<file path="src/rtl/muldiv_sequencer_if.sv">
// muldiv_sequencer_if
//   Groups the CPU-facing signals of the multiply/divide sequencer.
//   master : control path / CPU side (drives launches, MT writes, MF reads)
//   slave  : the sequencer (owns HI/LO, reports busy/stall/done)
//   Signals:
//     start_mul, start_div, is_unsigned  launch controls
//     op_a, op_b                         rs / rt operands
//     mthi, mtlo, wdata                  direct HI/LO writes
//     rd_hilo                            current instruction reads HI/LO
//     hi, lo                             architectural HI/LO registers
//     busy, stall, done                  sequencing status
interface muldiv_sequencer_if;
  logic        start_mul;
  logic        start_div;
  logic        is_unsigned;
  logic [31:0] op_a;
  logic [31:0] op_b;
  logic        mthi;
  logic        mtlo;
  logic [31:0] wdata;
  logic        rd_hilo;
  logic [31:0] hi;
  logic [31:0] lo;
  logic        busy;
  logic        stall;
  logic        done;

  modport master (
    output start_mul, start_div, is_unsigned, op_a, op_b,
    output mthi, mtlo, wdata, rd_hilo,
    input  hi, lo, busy, stall, done
  );

  modport slave (
    input  start_mul, start_div, is_unsigned, op_a, op_b,
    input  mthi, mtlo, wdata, rd_hilo,
    output hi, lo, busy, stall, done
  );
endinterface

</file>
<file path="src/rtl/muldiv_sequencer.sv">
// muldiv_sequencer
//   Multi-cycle multiply/divide controller owning the HI/LO pair.
//   MULT/MULTU run a 32-step shift-add, DIV/DIVU a 32-step restoring divide,
//   both on operand magnitudes; a final FIX cycle applies sign correction and
//   writes HI/LO. While busy, any HI/LO-touching instruction is stalled.
//   Ports:
//     clk    system clock
//     reset  synchronous, active-high reset
//     bus    muldiv_sequencer_if.slave (launch, MT/MF, HI/LO, busy/stall/done)
//   Optional feature macro: MULDIV_FAST_MUL_EN
//     defined   -> multiplies complete combinationally at the launch edge
//     undefined -> multiplies use the iterative sequence
module muldiv_sequencer #(
  parameter int ITER = 32
) (
  input  logic                  clk,
  input  logic                  reset,
  muldiv_sequencer_if.slave     bus
);

  typedef enum logic [1:0] {
    IDLE = 2'd0,
    RUN  = 2'd1,
    FIX  = 2'd2
  } state_t;

  localparam logic [5:0] LAST_CNT = 6'(ITER - 1);

  function automatic logic [31:0] neg32(input logic [31:0] v);
    return ~v + 32'd1;
  endfunction

  // Magnitude of a signed operand; unsigned operands pass through raw.
  function automatic logic [31:0] mag32(input logic [31:0] v, input logic uns);
    return (!uns && v[31]) ? neg32(v) : v;
  endfunction

  state_t      state_r;
  logic        is_div_r;
  logic        sign_a_r;
  logic        sign_b_r;
  logic        div_zero_r;
  logic [5:0]  cnt_r;
  logic [31:0] mcand_r;     // multiplicand (mul) or divisor (div) magnitude
  logic [31:0] acc_r;       // upper product accumulator (mul) or remainder (div)
  logic [31:0] low_r;       // multiplier shifting out (mul) or quotient (div)
  logic [31:0] op_a_raw_r;  // dividend as launched, returned on divide by zero
  logic [31:0] hi_r;
  logic [31:0] lo_r;
  logic        busy_r;
  logic        done_r;

  logic [31:0] mag_a_s;
  logic [31:0] mag_b_s;
  logic [32:0] mul_sum_s;
  logic [32:0] div_sh_s;
  logic [31:0] acc_next_s;
  logic [31:0] low_next_s;
  logic [63:0] prod_fix_s;
  logic [31:0] quot_fix_s;
  logic [31:0] rem_fix_s;
  logic        launch_seq_s;
  logic        fast_mul_s;
  logic [63:0] fast_prod_s;

  // Launch decode; divide wins a simultaneous launch.
  always_comb begin
    mag_a_s = mag32(bus.op_a, bus.is_unsigned);
    mag_b_s = mag32(bus.op_b, bus.is_unsigned);
`ifdef MULDIV_FAST_MUL_EN
    launch_seq_s = bus.start_div;
    fast_mul_s   = bus.start_mul & ~bus.start_div;
    // Low 64 bits of the product of extended operands equal the signed or
    // unsigned 64-bit product, so one unsigned multiplier serves both.
    fast_prod_s  = (bus.is_unsigned ? {32'd0, bus.op_a} : {{32{bus.op_a[31]}}, bus.op_a})
                 * (bus.is_unsigned ? {32'd0, bus.op_b} : {{32{bus.op_b[31]}}, bus.op_b});
`else
    launch_seq_s = bus.start_div | bus.start_mul;
    fast_mul_s   = 1'b0;
    fast_prod_s  = 64'd0;
`endif
  end

  // One iteration of shift-add multiply or restoring divide.
  always_comb begin
    mul_sum_s = {1'b0, acc_r} + {1'b0, (low_r[0] ? mcand_r : 32'd0)};
    div_sh_s  = {acc_r, low_r[31]};
    if (is_div_r) begin
      if (div_sh_s >= {1'b0, mcand_r}) begin
        // Difference is below the divisor, so the low 32 bits are exact.
        acc_next_s = div_sh_s[31:0] - mcand_r;
        low_next_s = {low_r[30:0], 1'b1};
      end else begin
        acc_next_s = div_sh_s[31:0];
        low_next_s = {low_r[30:0], 1'b0};
      end
    end else begin
      acc_next_s = mul_sum_s[32:1];
      low_next_s = {mul_sum_s[0], low_r[31:1]};
    end
  end

  // Sign correction of the finished magnitudes.
  always_comb begin
    if (sign_a_r ^ sign_b_r) begin
      prod_fix_s = ~{acc_r, low_r} + 64'd1;
    end else begin
      prod_fix_s = {acc_r, low_r};
    end
    if (div_zero_r) begin
      quot_fix_s = 32'hFFFF_FFFF;
      rem_fix_s  = op_a_raw_r;
    end else begin
      quot_fix_s = (sign_a_r ^ sign_b_r) ? neg32(low_r) : low_r;
      rem_fix_s  = sign_a_r ? neg32(acc_r) : acc_r;
    end
  end

  // Sequencer FSM with HI/LO ownership and registered status.
  always_ff @(posedge clk) begin
    if (reset) begin
      state_r    <= IDLE;
      is_div_r   <= 1'b0;
      sign_a_r   <= 1'b0;
      sign_b_r   <= 1'b0;
      div_zero_r <= 1'b0;
      cnt_r      <= 6'd0;
      mcand_r    <= 32'd0;
      acc_r      <= 32'd0;
      low_r      <= 32'd0;
      op_a_raw_r <= 32'd0;
      hi_r       <= 32'd0;
      lo_r       <= 32'd0;
      busy_r     <= 1'b0;
      done_r     <= 1'b0;
    end else begin
      done_r <= 1'b0;
      case (state_r)
        IDLE: begin
          if (launch_seq_s) begin
            state_r    <= RUN;
            busy_r     <= 1'b1;
            cnt_r      <= 6'd0;
            is_div_r   <= bus.start_div;
            sign_a_r   <= ~bus.is_unsigned & bus.op_a[31];
            sign_b_r   <= ~bus.is_unsigned & bus.op_b[31];
            div_zero_r <= bus.start_div & (bus.op_b == 32'd0);
            op_a_raw_r <= bus.op_a;
            acc_r      <= 32'd0;
            mcand_r    <= bus.start_div ? mag_b_s : mag_a_s;
            low_r      <= bus.start_div ? mag_a_s : mag_b_s;
          end else if (fast_mul_s) begin
            hi_r   <= fast_prod_s[63:32];
            lo_r   <= fast_prod_s[31:0];
            done_r <= 1'b1;
          end else begin
            if (bus.mthi) hi_r <= bus.wdata;
            if (bus.mtlo) lo_r <= bus.wdata;
          end
        end
        RUN: begin
          acc_r <= acc_next_s;
          low_r <= low_next_s;
          cnt_r <= cnt_r + 6'd1;
          if (cnt_r == LAST_CNT) state_r <= FIX;
        end
        FIX: begin
          if (is_div_r) begin
            hi_r <= rem_fix_s;
            lo_r <= quot_fix_s;
          end else begin
            hi_r <= prod_fix_s[63:32];
            lo_r <= prod_fix_s[31:0];
          end
          state_r <= IDLE;
          busy_r  <= 1'b0;
          done_r  <= 1'b1;
        end
        default: begin
          state_r <= IDLE;
          busy_r  <= 1'b0;
        end
      endcase
    end
  end

  assign bus.hi    = hi_r;
  assign bus.lo    = lo_r;
  assign bus.busy  = busy_r;
  assign bus.done  = done_r;
  // Stall must act in the same cycle the HI/LO access is decoded.
  assign bus.stall = busy_r & (bus.rd_hilo | bus.start_mul | bus.start_div | bus.mthi | bus.mtlo);

endmodule

</file>
<file path="src/flat_wrapper.sv">
// flat-port wrapper written by rule: the top's interface ports become plain ports
module muldiv_sequencer_flat 
#(
  parameter int ITER = 32
)
  (clk, reset, bus_start_mul, bus_start_div, bus_is_unsigned, bus_op_a, bus_op_b, bus_mthi, bus_mtlo, bus_wdata, bus_rd_hilo, bus_hi, bus_lo, bus_busy, bus_stall, bus_done);
  muldiv_sequencer_if bus_i ();
  input  logic clk;
  input  logic reset;
  input wire logic [$bits(bus_i.start_mul)-1:0] bus_start_mul;
  input wire logic [$bits(bus_i.start_div)-1:0] bus_start_div;
  input wire logic [$bits(bus_i.is_unsigned)-1:0] bus_is_unsigned;
  input wire logic [$bits(bus_i.op_a)-1:0] bus_op_a;
  input wire logic [$bits(bus_i.op_b)-1:0] bus_op_b;
  input wire logic [$bits(bus_i.mthi)-1:0] bus_mthi;
  input wire logic [$bits(bus_i.mtlo)-1:0] bus_mtlo;
  input wire logic [$bits(bus_i.wdata)-1:0] bus_wdata;
  input wire logic [$bits(bus_i.rd_hilo)-1:0] bus_rd_hilo;
  output wire logic [$bits(bus_i.hi)-1:0] bus_hi;
  output wire logic [$bits(bus_i.lo)-1:0] bus_lo;
  output wire logic [$bits(bus_i.busy)-1:0] bus_busy;
  output wire logic [$bits(bus_i.stall)-1:0] bus_stall;
  output wire logic [$bits(bus_i.done)-1:0] bus_done;
  assign bus_i.start_mul = bus_start_mul;
  assign bus_i.start_div = bus_start_div;
  assign bus_i.is_unsigned = bus_is_unsigned;
  assign bus_i.op_a = bus_op_a;
  assign bus_i.op_b = bus_op_b;
  assign bus_i.mthi = bus_mthi;
  assign bus_i.mtlo = bus_mtlo;
  assign bus_i.wdata = bus_wdata;
  assign bus_i.rd_hilo = bus_rd_hilo;
  assign bus_hi = bus_i.hi;
  assign bus_lo = bus_i.lo;
  assign bus_busy = bus_i.busy;
  assign bus_stall = bus_i.stall;
  assign bus_done = bus_i.done;
  muldiv_sequencer #(.ITER(ITER)) u_core (.clk(clk), .reset(reset), .bus(bus_i));
endmodule
</file>
<file path="config.mk">
export PLATFORM = asap7
export DESIGN_NAME = muldiv_sequencer_flat
export DESIGN_NICKNAME = d
export VERILOG_FILES = /design/src/rtl/muldiv_sequencer_if.sv /design/src/rtl/muldiv_sequencer.sv /design/src/flat_wrapper.sv
export SDC_FILE = /design/constraint.sdc
export NUM_CORES = 1
export LEC_CHECK = 0
export ABC_AREA = 1
export BUFFER_PORTS_ARGS = -buffer_cell BUFx4_ASAP7_75t_R
export CAP_MARGIN = 20
export CELL_PAD_IN_SITES_DETAIL_PLACEMENT = 2
export CELL_PAD_IN_SITES_GLOBAL_PLACEMENT = 2
export CORE_MARGIN = 1
export CORE_UTILIZATION = 42
export CORNER = BC
export DETAILED_ROUTE_END_ITERATION = 12
export PLACE_DENSITY = 0.85
export SYNTH_ARGS = -nofsm -noshare
export SYNTH_HDL_FRONTEND = slang
export SYNTH_SLANG_ARGS = --single-unit
</file>
<file path="constraint.sdc">
# times in ps, capacitances in fF
create_clock -name clk -period 410 [get_ports clk]
set_input_delay 82 -clock clk [delete_from_list [all_inputs] [get_ports clk]]
set_output_delay 82 -clock clk [all_outputs]
set_load 0.5 [all_outputs]
</file>
Word-level counts from Yosys, hierarchy flattened. Cells that the tools add are included.

Flip-flop bits (word level): 206. Latch bits: 0. Logic and storage cells: 95. Bits of input ports: 104. Memories kept: 0. Bits in read-only memories: 0. Output and inout bits: 67. Memory bits (writable): 0.

$mul: 0. Magnitude comparators: 1. Multiplexer cells: 34. Shift operators: 0. Eq/ne operators: 8. Reduce and logical (&&, ||, !) cells: 13. $add $sub $neg: 8. Bitwise operators: 17. Divide/modulo/power cells: 0.

Operators with widths (number): $mux W32 (20); $pmux W32 S2 (4); $add A32 B1 Y32 const B (4); $not A32 Y32 (4); $add A64 B1 Y64 const B (1); $mux W64 (1); $not A64 Y64 (1); $add A32 B32 Y33 (1); $ge A33 B32 Y1 (1); $logic_not A32 Y1 (1); $sub A32 B32 Y32 (1); $pmux W6 S2 (1); $reduce_and A2 Y1 (4); $add A6 B1 Y6 const B (1); $eq A6 B5 Y1 const B (1); $mux W6 (1); $ne A2 B2 Y1 const B (3); $reduce_and A3 Y1 (2); $or A1 B1 Y1 (5); $and A1 B1 Y1 (4); $mux W2 (2); $ne A2 B1 Y1 const B (2); $pmux W2 S2 (1); $reduce_bool A2 Y1 (2); 9 further kinds (13).

Longest topological paths before layout. Gate-level depths: netlist of the first run.

Depth after elaboration: 6. Mapped depth: 16. Depth with buffers taken out: 15.

Least setup slack after synthesis of the first run. No wires, ideal clock.

Kind: flip-flop to flip-flop. From: reg u_core.low_r[0]. To: reg u_core.acc_r[9]. Clock period less this slack: 290.7 ps. Stages on the path, launching flop included: 16. Slack: 119.3 ps. Setup time: 14.8 ps. Data required time: 395.2 ps. Arrival: 275.9 ps. Cell sequence: DFFHQNx1 > INVx1 > BUFx2 > NAND2x1 > NOR2x1 > INVx1 > FAx1 > NAND3x1 > AOI21x1 > AOI21x1 > NOR2x1 > INVx1 > NAND2x1 > OA21x2 > AO21x1 > OAI21x1.

Cells in the longest elaborated chain, start to end: 4.

RTL lines: from (decl) (line muldiv_sequencer.sv:46) `logic [31:0] low_r;`; from (signal assigned) (line muldiv_sequencer.sv:151) `low_r <= bus.start_div ? mag_a_s : mag_b_s;`; from (signal assigned) (line muldiv_sequencer.sv:163) `low_r <= low_next_s;`; $mux W32 (line muldiv_sequencer.sv:86) `mul_sum_s = {1'b0, acc_r} + {1'b0, (low_r[0] ? mcand_r : 32'd0)};`; $add A32 B32 Y33 (line muldiv_sequencer.sv:86); $mux W32 (line muldiv_sequencer.sv:88) `if (is_div_r) begin`; $pmux W32 S2 (line muldiv_sequencer.sv:138) `case (state_r)`; to (signal assigned) (line muldiv_sequencer.sv:162) `acc_r <= acc_next_s;`; to (decl) (line muldiv_sequencer.sv:45) `logic [31:0] acc_r;`.

No other way between the ends. A chain may end at the register's enable or synchronous reset.

Final worst setup path of the first run.
From: reg u_core.acc_r[21]. To: reg u_core.acc_r[30].

Cells in the longest elaborated chain, start to end: 4. Elaborated cells between the ends (all ways): 6. Classes of those cells: 2 x add/sub; 1 x order compare; 3 x mux.

RTL lines: $sub A32 B32 Y32 or $ge A33 B32 Y1 (tied branches) (line muldiv_sequencer.sv:91, muldiv_sequencer.sv:89); $mux W32 (line muldiv_sequencer.sv:89) `if (div_sh_s >= {1'b0, mcand_r}) begin`; $mux W32 * (line muldiv_sequencer.sv:88); $pmux W32 S2 * (line muldiv_sequencer.sv:138).

Every way passes the cells marked *; elsewhere a longest branch is shown, timed or not.

==> Implementation_results.wiki, run 1 <==
{| class="wikitable"
! Metric !! Value
|-
| Run status || complete, no violations
|-
| Power per standard cell area || 8520 nW/um^2
|-
| Later-pin clock latency in the skew report || 70 ps
|-
| Number of hold violations in the final report || 0
|-
| Chip Width || 30.6 um
|-
| Clock Root Buffer || BUFx8_ASAP7_75t_R
|-
| Number of cells on the worst reg-to-reg path || 14
|-
| Net count reported at finish || 3321
|-
| Clock H-tree levels || 1
|-
| Largest fanout on the critical path || 26
|-
| Data required time at the worst endpoint || 469 ps
|-
| Number of ports placed on the die boundary || 171
|-
| Setup repair bufs after CTS || 0
|-
| Sum of buffers and inverters on the critical path || 2
|-
| Initial core utilization || 42.5%
|-
| Post-synth ARST share || 0%
|-
| Slowest stage cell, crit path || DFFHQNx1_ASAP7_75t_R
|-
| Gate count of the mapped netlist || 3154
|-
| Sum of negative setup slack || 0 ps
|-
| Avg Synthesized Cell Area || 0.109 sq um
|-
| Wire per inst || 3.47 um
|-
| Cell type with the highest occurrence count on the critical path || NOR2x1_ASAP7_75t_R
|-
| Post-DP HPWL || 10100 um
|-
| Post-synthesis sequential element count || 206
|-
| Maximum VDD drop || 3.71 mV
|-
| Sequential area share after synthesis || 17.5%
|-
| Area after DPL || 359 sq um
|-
| Unrepaired setup endpoints after global routing || no
|-
| Number of unique standard cell types used by synthesis || 43
|-
| Worst endpoint data arrival time || 424 ps
|-
| Highest routing layer actually used || M6
|-
| Largest delay contributor family on the critical path || simple AND/OR/NAND/NOR gates
|-
| Leftover overflow at the end of global routing || 0
|-
| Total length of routed M3 wires || 5770 um
|-
| Count of vias placed by the detailed router || 29100
|-
| Post-route fraction of the period consumed by the critical path || 89.0%
|-
| Primary FF master, synth || DFFHQNx1_ASAP7_75t_R
|-
| Layout-stage area growth over the synthesis result || 6.45%
|-
| Iteration-0 DRC Markers || 443
|-
| CTS Buf Count || 14
|-
| Number of cells on the critical path || 14
|-
| Count of unresolved DRC violations after routing || 0
|-
| Endpoint type of the worst setup path || register
|-
| Final setup violation count || 0
|-
| Number of pins with negative max-slew slack in the final report || 0
|-
| Cts hold-fix bufs || 0
|-
| CTS resizes || 0
|-
| Max Cap Violations || 0
|-
| Maximum number of pins on one net before global-route repair || 120
|-
| Clock slew at reported path FFs || 16 ps
|-
| Worst min path class || in -> reg
|-
| Core Rows || 105
|-
| Peak Freq || 2.74 GHz
|-
| Most used cells in the layout excluding fill and tap cells || INVx1_ASAP7_75t_R, NOR2x1_ASAP7_75t_R, NAND2x1_ASAP7_75t_R
|-
| Area of the mapped netlist || 343 sq um
|-
| Routed length on M2 || 4720 um
|-
| Final design instance area without fill || 365 sq um
|-
| Setup clock skew after layout || 9.20 ps
|-
| Core ar. || 808 sq um
|-
| Drt via density || 8.36
|-
| Slew at the pin closest to its max-slew limit || 286 ps
|-
| Sinks on the clock net || 206
|-
| CTS tree || done
|-
| Die outline area || 935 sq um
|-
| Quantity of I/O buffers inserted on ports || 170
|-
| Detail Route Antenna Nets || 0
|-
| Total detailed-routing wirelength || 12100 um
|-
| Worst stage delay on the critical path || 73 ps
|-
| Post-layout minimum cycle time || 365 ps
|-
| Routed length on M4 || 1230 um
|-
| Cell chain of the critical path || XOR2x2 > NOR2x1 > INVx1 > NOR2x1 > AND2x4 > NAND2x2 > OAI21x1 > AOI21x1 > NAND2x2 > INVx5 > NOR2x1 > NOR2x1 > OAI21x1 > NAND2x1
|-
| Warnings, synthesis || 1
|-
| Ratio of cells with drive above 1 in the final layout || 26.2%
|-
| Combined global-route utilization of all metal layers || 15.2%
|-
| Crit path kind || reg -> reg
|-
| Worst slew slack as a fraction of its limit || 10.5%
|-
| Vert. Die Dim || 30.6 um
|-
| Via count of the first global-routing pass || 26800
|-
| Worst hold path stage count || 3
|-
| Clock buffer depth || 3
|-
| Final RePlAce weighted congestion || 0.643
|-
| Startpoint types || register
|-
| Leading cell type in the layout, fill and taps excluded || INVx1_ASAP7_75t_R
|-
| Post-synth net total || 3260
|-
| Antenna diodes || 0
|-
| Global-route wire length before repair || 17200 um
|-
| Number of iterations in the first detailed-routing pass || 4
|-
| Static leakage || 242 nW
|}
==> per-stage QoR <==
stage / setup WS, ps / util, % / power, W / hold slack, ps / cells
4_1_cts: 64.5 / 45.2 / 0.00309 / 32.2 / 3485
3_3_place_gp: 67.3 / 44.5 / 0.00244 / 35.4 / 3462
5_1_grt: 38.1 / 45.2 / 0.00318 / 32.9 / 3485
6_report: 44.9 / 45.2 / 0.00311 / 35.0 / 3485
2_1_floorplan: 119 / - / 0.00220 / 34.3 / 3154
3_5_place_dp: 60.9 / 44.5 / 0.00247 / 35.6 / 3462
==> cell type report <==
type                       instances  area, sq um
clock buffer                      14         4.05
clock inverter                     9         1.91
fill                            5521          443
inverter                         435         19.2
multi-input combinational       2331          249
sequential                       206         60.1
tap                              263         7.67
timing repair buffer             227         22.9
==> power breakdown <==
part	switching (W)	internal (W)	leakage (nW)
clock network	0.000341	0.000303	5.05
registers	0.0000853	0.000835	33.5
logic	0.000885	0.000664	204
total	0.00131	0.00180	242
==> logic make-up after synthesis <==
| logic type | Yosys count | share of synthesized area (%) |
|---|---|---|
| buffers and inverters | 617 | 9.83 |
| adders and majority gates | 8 | 0.348 |
| DFF | 206 | 17.5 |
| xor gates and xnor gates | 192 | 9.02 |
| AOI/OAI and AO/OA | 1131 | 35.9 |
| and+or+nand+nor | 1000 | 27.4 |
==> routing by layer <==
metal | GRT usage, % | vias to the layer above
M3 | 30.6 | 1759
M5 | 2.88 | 4
M6 | 0 | 0
M4 | 4.03 | 192
M7 | 0 | -
M1 | - | 10500
M2 | 36.0 | 16700
==> worst min-delay path: stages <==
cell	delay, ps
BUFx4_ASAP7_75t_R	16
AOI21x1_ASAP7_75t_R	9
AOI21x1_ASAP7_75t_R	8
==> flip-flops by register name, indices dropped and copies added, names as in the netlist <==
signal,count
u_core.cnt_r,6
u_core.bus.busy,1
u_core.sign_b_r,1
u_core.sign_a_r,1
u_core.div_zero_r,1
u_core.acc_r,32
u_core.bus.lo,32
u_core.low_r,32
u_core.is_div_r,1
u_core.bus.hi,32
u_core.mcand_r,32
u_core.op_a_raw_r,32
u_core.state_r,2
u_core.bus.done,1
==> Yosys cell counts, types with 10 or more instances <==
cell	n	area, sq um
NOR3x1_ASAP7_75t_R	17	2.73
OR2x2_ASAP7_75t_R	10	0.875
AND4x1_ASAP7_75t_R	28	2.86
AOI221x1_ASAP7_75t_R	27	5.51
NAND3x1_ASAP7_75t_R	52	8.34
NAND2x1_ASAP7_75t_R	315	27.6
AND2x2_ASAP7_75t_R	135	11.8
XOR2x2_ASAP7_75t_R	147	23.6
OR4x1_ASAP7_75t_R	13	1.33
AOI22x1_ASAP7_75t_R	13	1.90
NOR2x1_ASAP7_75t_R	323	28.3
OA21x2_ASAP7_75t_R	210	21.4
AND3x1_ASAP7_75t_R	80	7.00
AO21x1_ASAP7_75t_R	314	27.5
XNOR2x2_ASAP7_75t_R	34	5.45
OAI21x1_ASAP7_75t_R	232	27.1
AO22x1_ASAP7_75t_R	15	1.97
OA211x2_ASAP7_75t_R	22	2.57
NAND2x2_ASAP7_75t_R	10	1.46
XNOR2x1_ASAP7_75t_R	10	1.75
BUFx2_ASAP7_75t_R	151	11.0
DFFHQNx1_ASAP7_75t_R	206	60.1
AOI21x1_ASAP7_75t_R	284	33.1
BUFx3_ASAP7_75t_R	13	1.14
INVx1_ASAP7_75t_R	427	18.7
==> final timing paths <==
check	start	end	slack (ps)
max	u_core.acc_r[21]	u_core.acc_r[30]	45
min	bus_wdata[14]	u_core.bus.hi[14]	35
max reg2reg	u_core.acc_r[21]	u_core.acc_r[30]	45
min reg2reg	u_core.op_a_raw_r[10]	u_core.op_a_raw_r[10]	36
Note: power is estimated with default switching activity, not from simulation.
==> run 2, diff against run 1 <==
CORE_UTILIZATION = 36   (was 42)
PLACE_DENSITY = 0.77   (was 0.85)
clock period = 320 ps   (was 410 ps; I/O delays follow)
==> Implementation_results.wiki, run 2 (synthesis gave the netlist of run 1 again) <==
{| class="wikitable"
! Metric !! Value
|-
| Worst endpoint data arrival time || 375 ps
|-
| Quantity of I/O buffers inserted on ports || 170
|-
| Area after DPL || 367 sq um
|-
| Number of ports placed on the die boundary || 171
|-
| Count of unresolved DRC violations after routing || 0
|-
| Placement Setup Slack || 8.44 ps
|-
| Core ar. || 949 sq um
|-
| Maximum number of pins on one net before global-route repair || 85
|-
| Maximum VDD drop || 4.16 mV
|-
| Clk network pwr share || 22.0%
|-
| Slack of the worst reg-to-reg path || 2 ps
|-
| Core Rows || 114
|-
| Global-route wire length before repair || 17900 um
|-
| Clock H-tree levels || 1
|-
| Most used cells in the layout excluding fill and tap cells || INVx1_ASAP7_75t_R, NOR2x1_ASAP7_75t_R, NAND2x1_ASAP7_75t_R
|-
| CTS Buf Count || 15
|-
| Vert. Die Dim || 32.9 um
|-
| Via count of the first global-routing pass || 27100
|-
| Detail Route Antenna Nets || 0
|-
| Fill cell total of the finished layout || 6148
|-
| CTS tree || done
|-
| Data required time at the worst endpoint || 377 ps
|-
| Peak Freq || 3.14 GHz
|-
| Net switching share of the total power || 41.3%
|-
| Worst min path class || in -> reg
|-
| Clock buffer depth || 3
|-
| Clock slew at reported path FFs || 15 ps
|-
| Min setup slack post-route || 1.93 ps
|-
| Run status || complete, no violations
|-
| Combined global-route utilization of all metal layers || 13.8%
|-
| Drt via density || 8.15
|-
| Number of iterations in the first detailed-routing pass || 4
|-
| Net count reported at finish || 3395
|-
| Post-layout minimum cycle time || 318 ps
|-
| Worst hold slack across all endpoints || 18.1 ps
|-
| Ratio of cells with drive above 1 in the final layout || 28.1%
|-
| Switching power of the nets || 0.00169 W
|-
| Setup repair bufs after CTS || 0
|-
| Largest fanout on the critical path || 26
|-
| Unrepaired setup endpoints after global routing || yes
|-
| Post-DP HPWL || 10600 um
|-
| Max Cap Violations || 0
|-
| Startpoint types || register
|-
| Final design utilization || 39.3%
|-
| Power per standard cell area || 11000 nW/um^2
|-
| Die outline area || 1080 sq um
|-
| Final setup violation count || 0
|-
| Wire per inst || 3.54 um
|-
| Iteration-0 DRC Markers || 396
|-
| Antenna diodes || 0
|-
| Sinks on the clock net || 206
|-
| Sequential group share of total power || 28.5%
|-
| Worst slew slack as a fraction of its limit || 32.2%
|-
| Setup clock skew after layout || 7.26 ps
|-
| Later-pin clock latency in the skew report || 68 ps
|-
| Leftover overflow at the end of global routing || 0
|-
| Internal power || 0.00240 W
|-
| Final RePlAce weighted congestion || 0.644
|-
| Sum of negative setup slack || 0 ps
|-
| Chip Width || 32.9 um
|-
| Endpoint type of the worst setup path || register
|-
| Post-route fraction of the period consumed by the critical path || 99.4%
|-
| Comb power frac || 49.5%
|-
| Total detailed-routing wirelength || 12700 um
|-
| Number of hold violations in the final report || 0
|-
| Static leakage || 252 nW
|-
| Final design instance area without fill || 373 sq um
|-
| Slew at the pin closest to its max-slew limit || 217 ps
|-
| Crit path kind || reg -> reg
|-
| Leading cell type in the layout, fill and taps excluded || INVx1_ASAP7_75t_R
|-
| Initial core utilization || 36.2%
|-
| Clock Root Buffer || BUFx8_ASAP7_75t_R
|-
| Count of vias placed by the detailed router || 29200
|-
| Number of pins with negative max-slew slack in the final report || 0
|-
| Layout-stage area growth over the synthesis result || 8.79%
|}
## run 2: changes by cell type in the layout (fill, tap and decap cells not counted), sizes merged
cell,change
BUF,+78
INV,-2
CKINVDC,-1
## run 2: worst paths after layout
check | start | to | cells past startpoint
worst max-delay path | u_core.mcand_r[21] | u_core.acc_r[5] | 12
worst max register to register | u_core.mcand_r[21] | u_core.acc_r[5] | 12
worst min register to register | u_core.op_a_raw_r[14] | u_core.op_a_raw_r[14] | 1
worst min-delay path | bus_wdata[27] | u_core.bus.hi[27] | 3
## run 2: worst max-delay path, cell delays in order (launching register included)
cell                  delay (ps)
DFFHQNx1_ASAP7_75t_R          54
XNOR2x1_ASAP7_75t_R           36
NAND2x1_ASAP7_75t_R           24
NOR2x1_ASAP7_75t_R            21
AND2x4_ASAP7_75t_R            22
NAND2x2_ASAP7_75t_R            9
OAI21x1_ASAP7_75t_R            8
AOI21x1_ASAP7_75t_R           15
NAND2x2_ASAP7_75t_R           17
INVx5_ASAP7_75t_R             18
AND3x1_ASAP7_75t_R            31
OAI21x1_ASAP7_75t_R            9
NAND2x1_ASAP7_75t_R           10
## run 2: stage by stage
stage,total power (W),instances
after floorplan,0.00282,3154
after detailed placement,0.00320,3558
after CTS,0.00408,3583
after global routing,0.00419,3583
after global placement,0.00317,3558
final,0.00409,3583
## run 2: metal layers
metal / share of wire [%] / track usage (%) / vias up / routed length [um]
M1: - / - / 10600 / -
M2: 40 / 32.3 / 16900 / 5080
M3: 48 / 28.0 / 1515 / 6060
M4: 9.0 / 3.79 / 201 / 1150
M5: 3.2 / 2.64 / 2 / 402
M6: 0 / 0 / 2 / 0
M7: 0.0079 / 0 / - / 1
## run 2: cell type report
cell class	instances	area [sq um]	share of cell area [%]
Clock inverter	6	1.39	0.371
Multi-Input combinational cell	2331	250	66.8
Tap cell	286	8.34	2.23
Timing Repair Buffer	300	29.6	7.94
Clock buffer	19	5.03	1.35
Sequential cell	206	60.2	16.1
Inverter	435	19.2	5.15
## run 2: timing repair
item | 4_1_cts | 5_1_grt
endpoints found under the hold margin | 0 | 0
hold buffers | 0 | 0
resized for setup | 0 | 12
setup endpoints to repair | 0 | 9
## run 2: power groups by stage
| stage | Sequential, W | Clock, W | Combinational (W) |
|---|---|---|---|
| after floorplan | 0.00116 | 0 | 0.00165 |
| after global placement | 0.00119 | 0 | 0.00198 |
| after detailed placement | 0.00119 | 0 | 0.00200 |
| after CTS | 0.00116 | 0.000903 | 0.00201 |
| after global routing | 0.00117 | 0.000930 | 0.00209 |
| final | 0.00117 | 0.000899 | 0.00203 |
==> run 3, diff against run 2 <==
CORE_UTILIZATION = 39   (was 36)
PLACE_DENSITY = 0.8   (was 0.77)
clock period = 300 ps   (was 320 ps; I/O delays follow)
==> Implementation_results.wiki, run 3 (synthesis gave the netlist of run 1 again) <==
{| class="wikitable"
! Metric !! Value
|-
| Antenna diodes || 0
|-
| Slew at the pin closest to its max-slew limit || 262 ps
|-
| Comb power frac || 51.1%
|-
| Min setup slack post-route || -0.357 ps
|-
| Drt via density || 8.27
|-
| Post-DP HPWL || 10600 um
|-
| Largest fanout on the critical path || 5
|-
| Quantity of I/O buffers inserted on ports || 170
|-
| Maximum number of pins on one net before global-route repair || 73
|-
| Startpoint of the most critical hold path || bus_wdata[20]
|-
| Non-filler cells, final || 3652
|-
| Peak Freq || 3.33 GHz
|-
| Power, Total || 0.00439 W
|-
| Startpoint types || register
|-
| CTS tree || done
|-
| Number of pins with negative max-slew slack in the final report || 0
|-
| Fill cell total of the finished layout || 5803
|-
| Total detailed-routing wirelength || 12900 um
|-
| Wire per inst || 3.54 um
|-
| Number of hold violations in the final report || 0
|-
| Initial core utilization || 39.4%
|-
| Number of ports placed on the die boundary || 171
|-
| Chip Width || 31.7 um
|-
| Placement Setup Slack || 0.190 ps
|-
| Clock H-tree levels || 1
|-
| Worst min path class || in -> reg
|-
| Clock slew at reported path FFs || 17 ps
|-
| Number of cells on the worst reg-to-reg path || 15
|-
| Worst endpoint data arrival time || 355 ps
|-
| Clk network pwr share || 20.7%
|-
| Crit path kind || reg -> reg
|-
| Data required time at the worst endpoint || 354 ps
|-
| Worst hold slack across all endpoints || 14.4 ps
|-
| Ratio of cells with drive above 1 in the final layout || 30.8%
|-
| Worst stage delay on the critical path || 42 ps
|-
| Number of iterations in the first detailed-routing pass || 4
|-
| Count of vias placed by the detailed router || 30200
|-
| Worst slew slack as a fraction of its limit || 18.2%
|-
| Launching point of the worst reg2reg path || u_core.low_r[0]
|-
| Failing checks || negative setup slack
|-
| Net switching share of the total power || 41.0%
|-
| Layout-stage area growth over the synthesis result || 11.5%
|-
| Number of cells on the critical path || 15
|-
| Global-route wire length before repair || 18000 um
|-
| Launching instance or port of the critical path || u_core.low_r[0]
|-
| Switching power of the nets || 0.00180 W
|-
| Clock buffer depth || 3
|-
| Combined global-route utilization of all metal layers || 14.8%
|-
| CTS Buf Count || 14
|-
| Die outline area || 1000 sq um
|-
| Via count of the first global-routing pass || 27300
|-
| Internal power || 0.00259 W
|-
| Sequential group share of total power || 28.3%
|-
| Count of unresolved DRC violations after routing || 0
|-
| Sinks on the clock net || 206
|-
| # placed instances || 3589
|-
| Post-route fraction of the period consumed by the critical path || 100%
|-
| Leading cell type in the layout, fill and taps excluded || INVx1_ASAP7_75t_R
|-
| Iteration-0 DRC Markers || 416
|-
| Largest delay contributor family on the critical path || simple AND/OR/NAND/NOR gates
|-
| Later-pin clock latency in the skew report || 68 ps
|-
| Detail Route Antenna Nets || 0
|-
| Power per standard cell area || 11500 nW/um^2
|-
| Net count reported at finish || 3477
|-
| Unrepaired setup endpoints after global routing || yes
|-
| Slowest stage cell, crit path || DFFHQNx1_ASAP7_75t_R
|-
| Cts hold-fix bufs || 0
|-
| Final design utilization || 43.9%
|-
| Core ar. || 871 sq um
|-
| Critical register-to-register path endpoint || u_core.acc_r[25]
|-
| Maximum VDD drop || 4.49 mV
|-
| Leftover overflow at the end of global routing || 0
|-
| Endpoint type of the worst setup path || register
|-
| Slack of the worst reg-to-reg path || -0.4 ps
|-
| Static leakage || 264 nW
|-
| CP endpoint || u_core.acc_r[25]
|-
| Final RePlAce weighted congestion || 0.668
|-
| Sum of buffers and inverters on the critical path || 4
|-
| Clock Root Buffer || BUFx8_ASAP7_75t_R
|-
| Cell chain of the critical path || BUFx3 > INVx4 > BUFx3 > AND3x2 > NOR2x1 > NAND2x1 > NOR2x1 > AND2x2 > NAND2x1 > INVx1 > OAI21x1 > NAND3x1 > AOI21x1 > AOI21x1 > OAI21x1
|-
| Core Rows || 109
|-
| Setup clock skew after layout || 7.87 ps
|-
| Most used cells in the layout excluding fill and tap cells || INVx1_ASAP7_75t_R, AO21x1_ASAP7_75t_R, NOR2x1_ASAP7_75t_R
|-
| Post-layout minimum cycle time || 300 ps
|-
| Final setup violation count || 1
|-
| Run status || complete, but fails checks
|-
| Max Cap Violations || 0
|-
| Vert. Die Dim || 31.7 um
|}
[run 3: cell count changes in the layout (fill, tap and decap cells not counted), moves of 4 or more]
cell / before / now
BUFx3_ASAP7_75t_R: 114 / 181
NAND2x1_ASAP7_75t_R: 314 / 303
AND3x1_ASAP7_75t_R: 80 / 76
BUFx6f_ASAP7_75t_R: 15 / 28
NOR2x2_ASAP7_75t_R: 6 / 23
NAND2x2_ASAP7_75t_R: 11 / 22
NOR2x1_ASAP7_75t_R: 321 / 304
INVx1_ASAP7_75t_R: 425 / 421
[run 3: layer usage]
metal,track usage [%],routed length (um),vias to the layer above
M5,2.27,341,2
M1,-,-,10800
M6,0,0,2
M4,2.90,1280,167
M7,0,4,-
M3,30.5,6240,1967
M2,36.0,5050,17300
[run 3: worst min-delay path: stages]
cell and delay, ps:
BUFx4_ASAP7_75t_R 17, AOI21x1_ASAP7_75t_R 8, AOI21x1_ASAP7_75t_R 7
[run 3: final cells by class]
type | instances | area (sq um) | area share [%]
multi-input cells | 2331 | 251 | 65.7
flip-flops and latches | 206 | 60.1 | 15.7
repair buffers | 383 | 38.0 | 9.93
inverters | 435 | 19.3 | 5.04
well taps | 273 | 7.96 | 2.08
clock buffers | 21 | 5.13 | 1.34
clock inverters | 3 | 0.714 | 0.187
[run 3: worst min-delay path by stage]
stage	to	slack [ps]	cells past startpoint
2_1_floorplan	u_core.op_a_raw_r[10]	34	1
3_3_place_gp	u_core.op_a_raw_r[9]	35	1
3_5_place_dp	u_core.op_a_raw_r[25]	36	1
4_1_cts	u_core.bus.hi[20]	10	3
5_1_grt	u_core.bus.hi[14]	10	3
6_report	u_core.bus.hi[20]	14	3
[run 3: stage by stage]
stage	setup TNS, ps	cell area, sq um
after floorplan	0	343
after global placement	0	371
after detailed placement	0	371
after CTS	-1.52	377
after global routing	-57.7	383
final	-0.357	383
[run 3: power by group through the flow]
stage               sequential, W  clock, W  combinational, W
floorplan                 0.00124         0           0.00176
global placement          0.00127         0           0.00215
detailed placement        0.00127         0           0.00218
CTS                       0.00124  0.000908           0.00219
global route              0.00124  0.000937           0.00230
finish                    0.00124  0.000907           0.00224
[run 3: timing repair]
item | 4_1_cts | 5_1_grt
setup buffers | 1 | 33
setup endpoints to repair | 1 | 18
resized for setup | 0 | 53
pin swaps | 1 | 60
cloned | 0 | 5
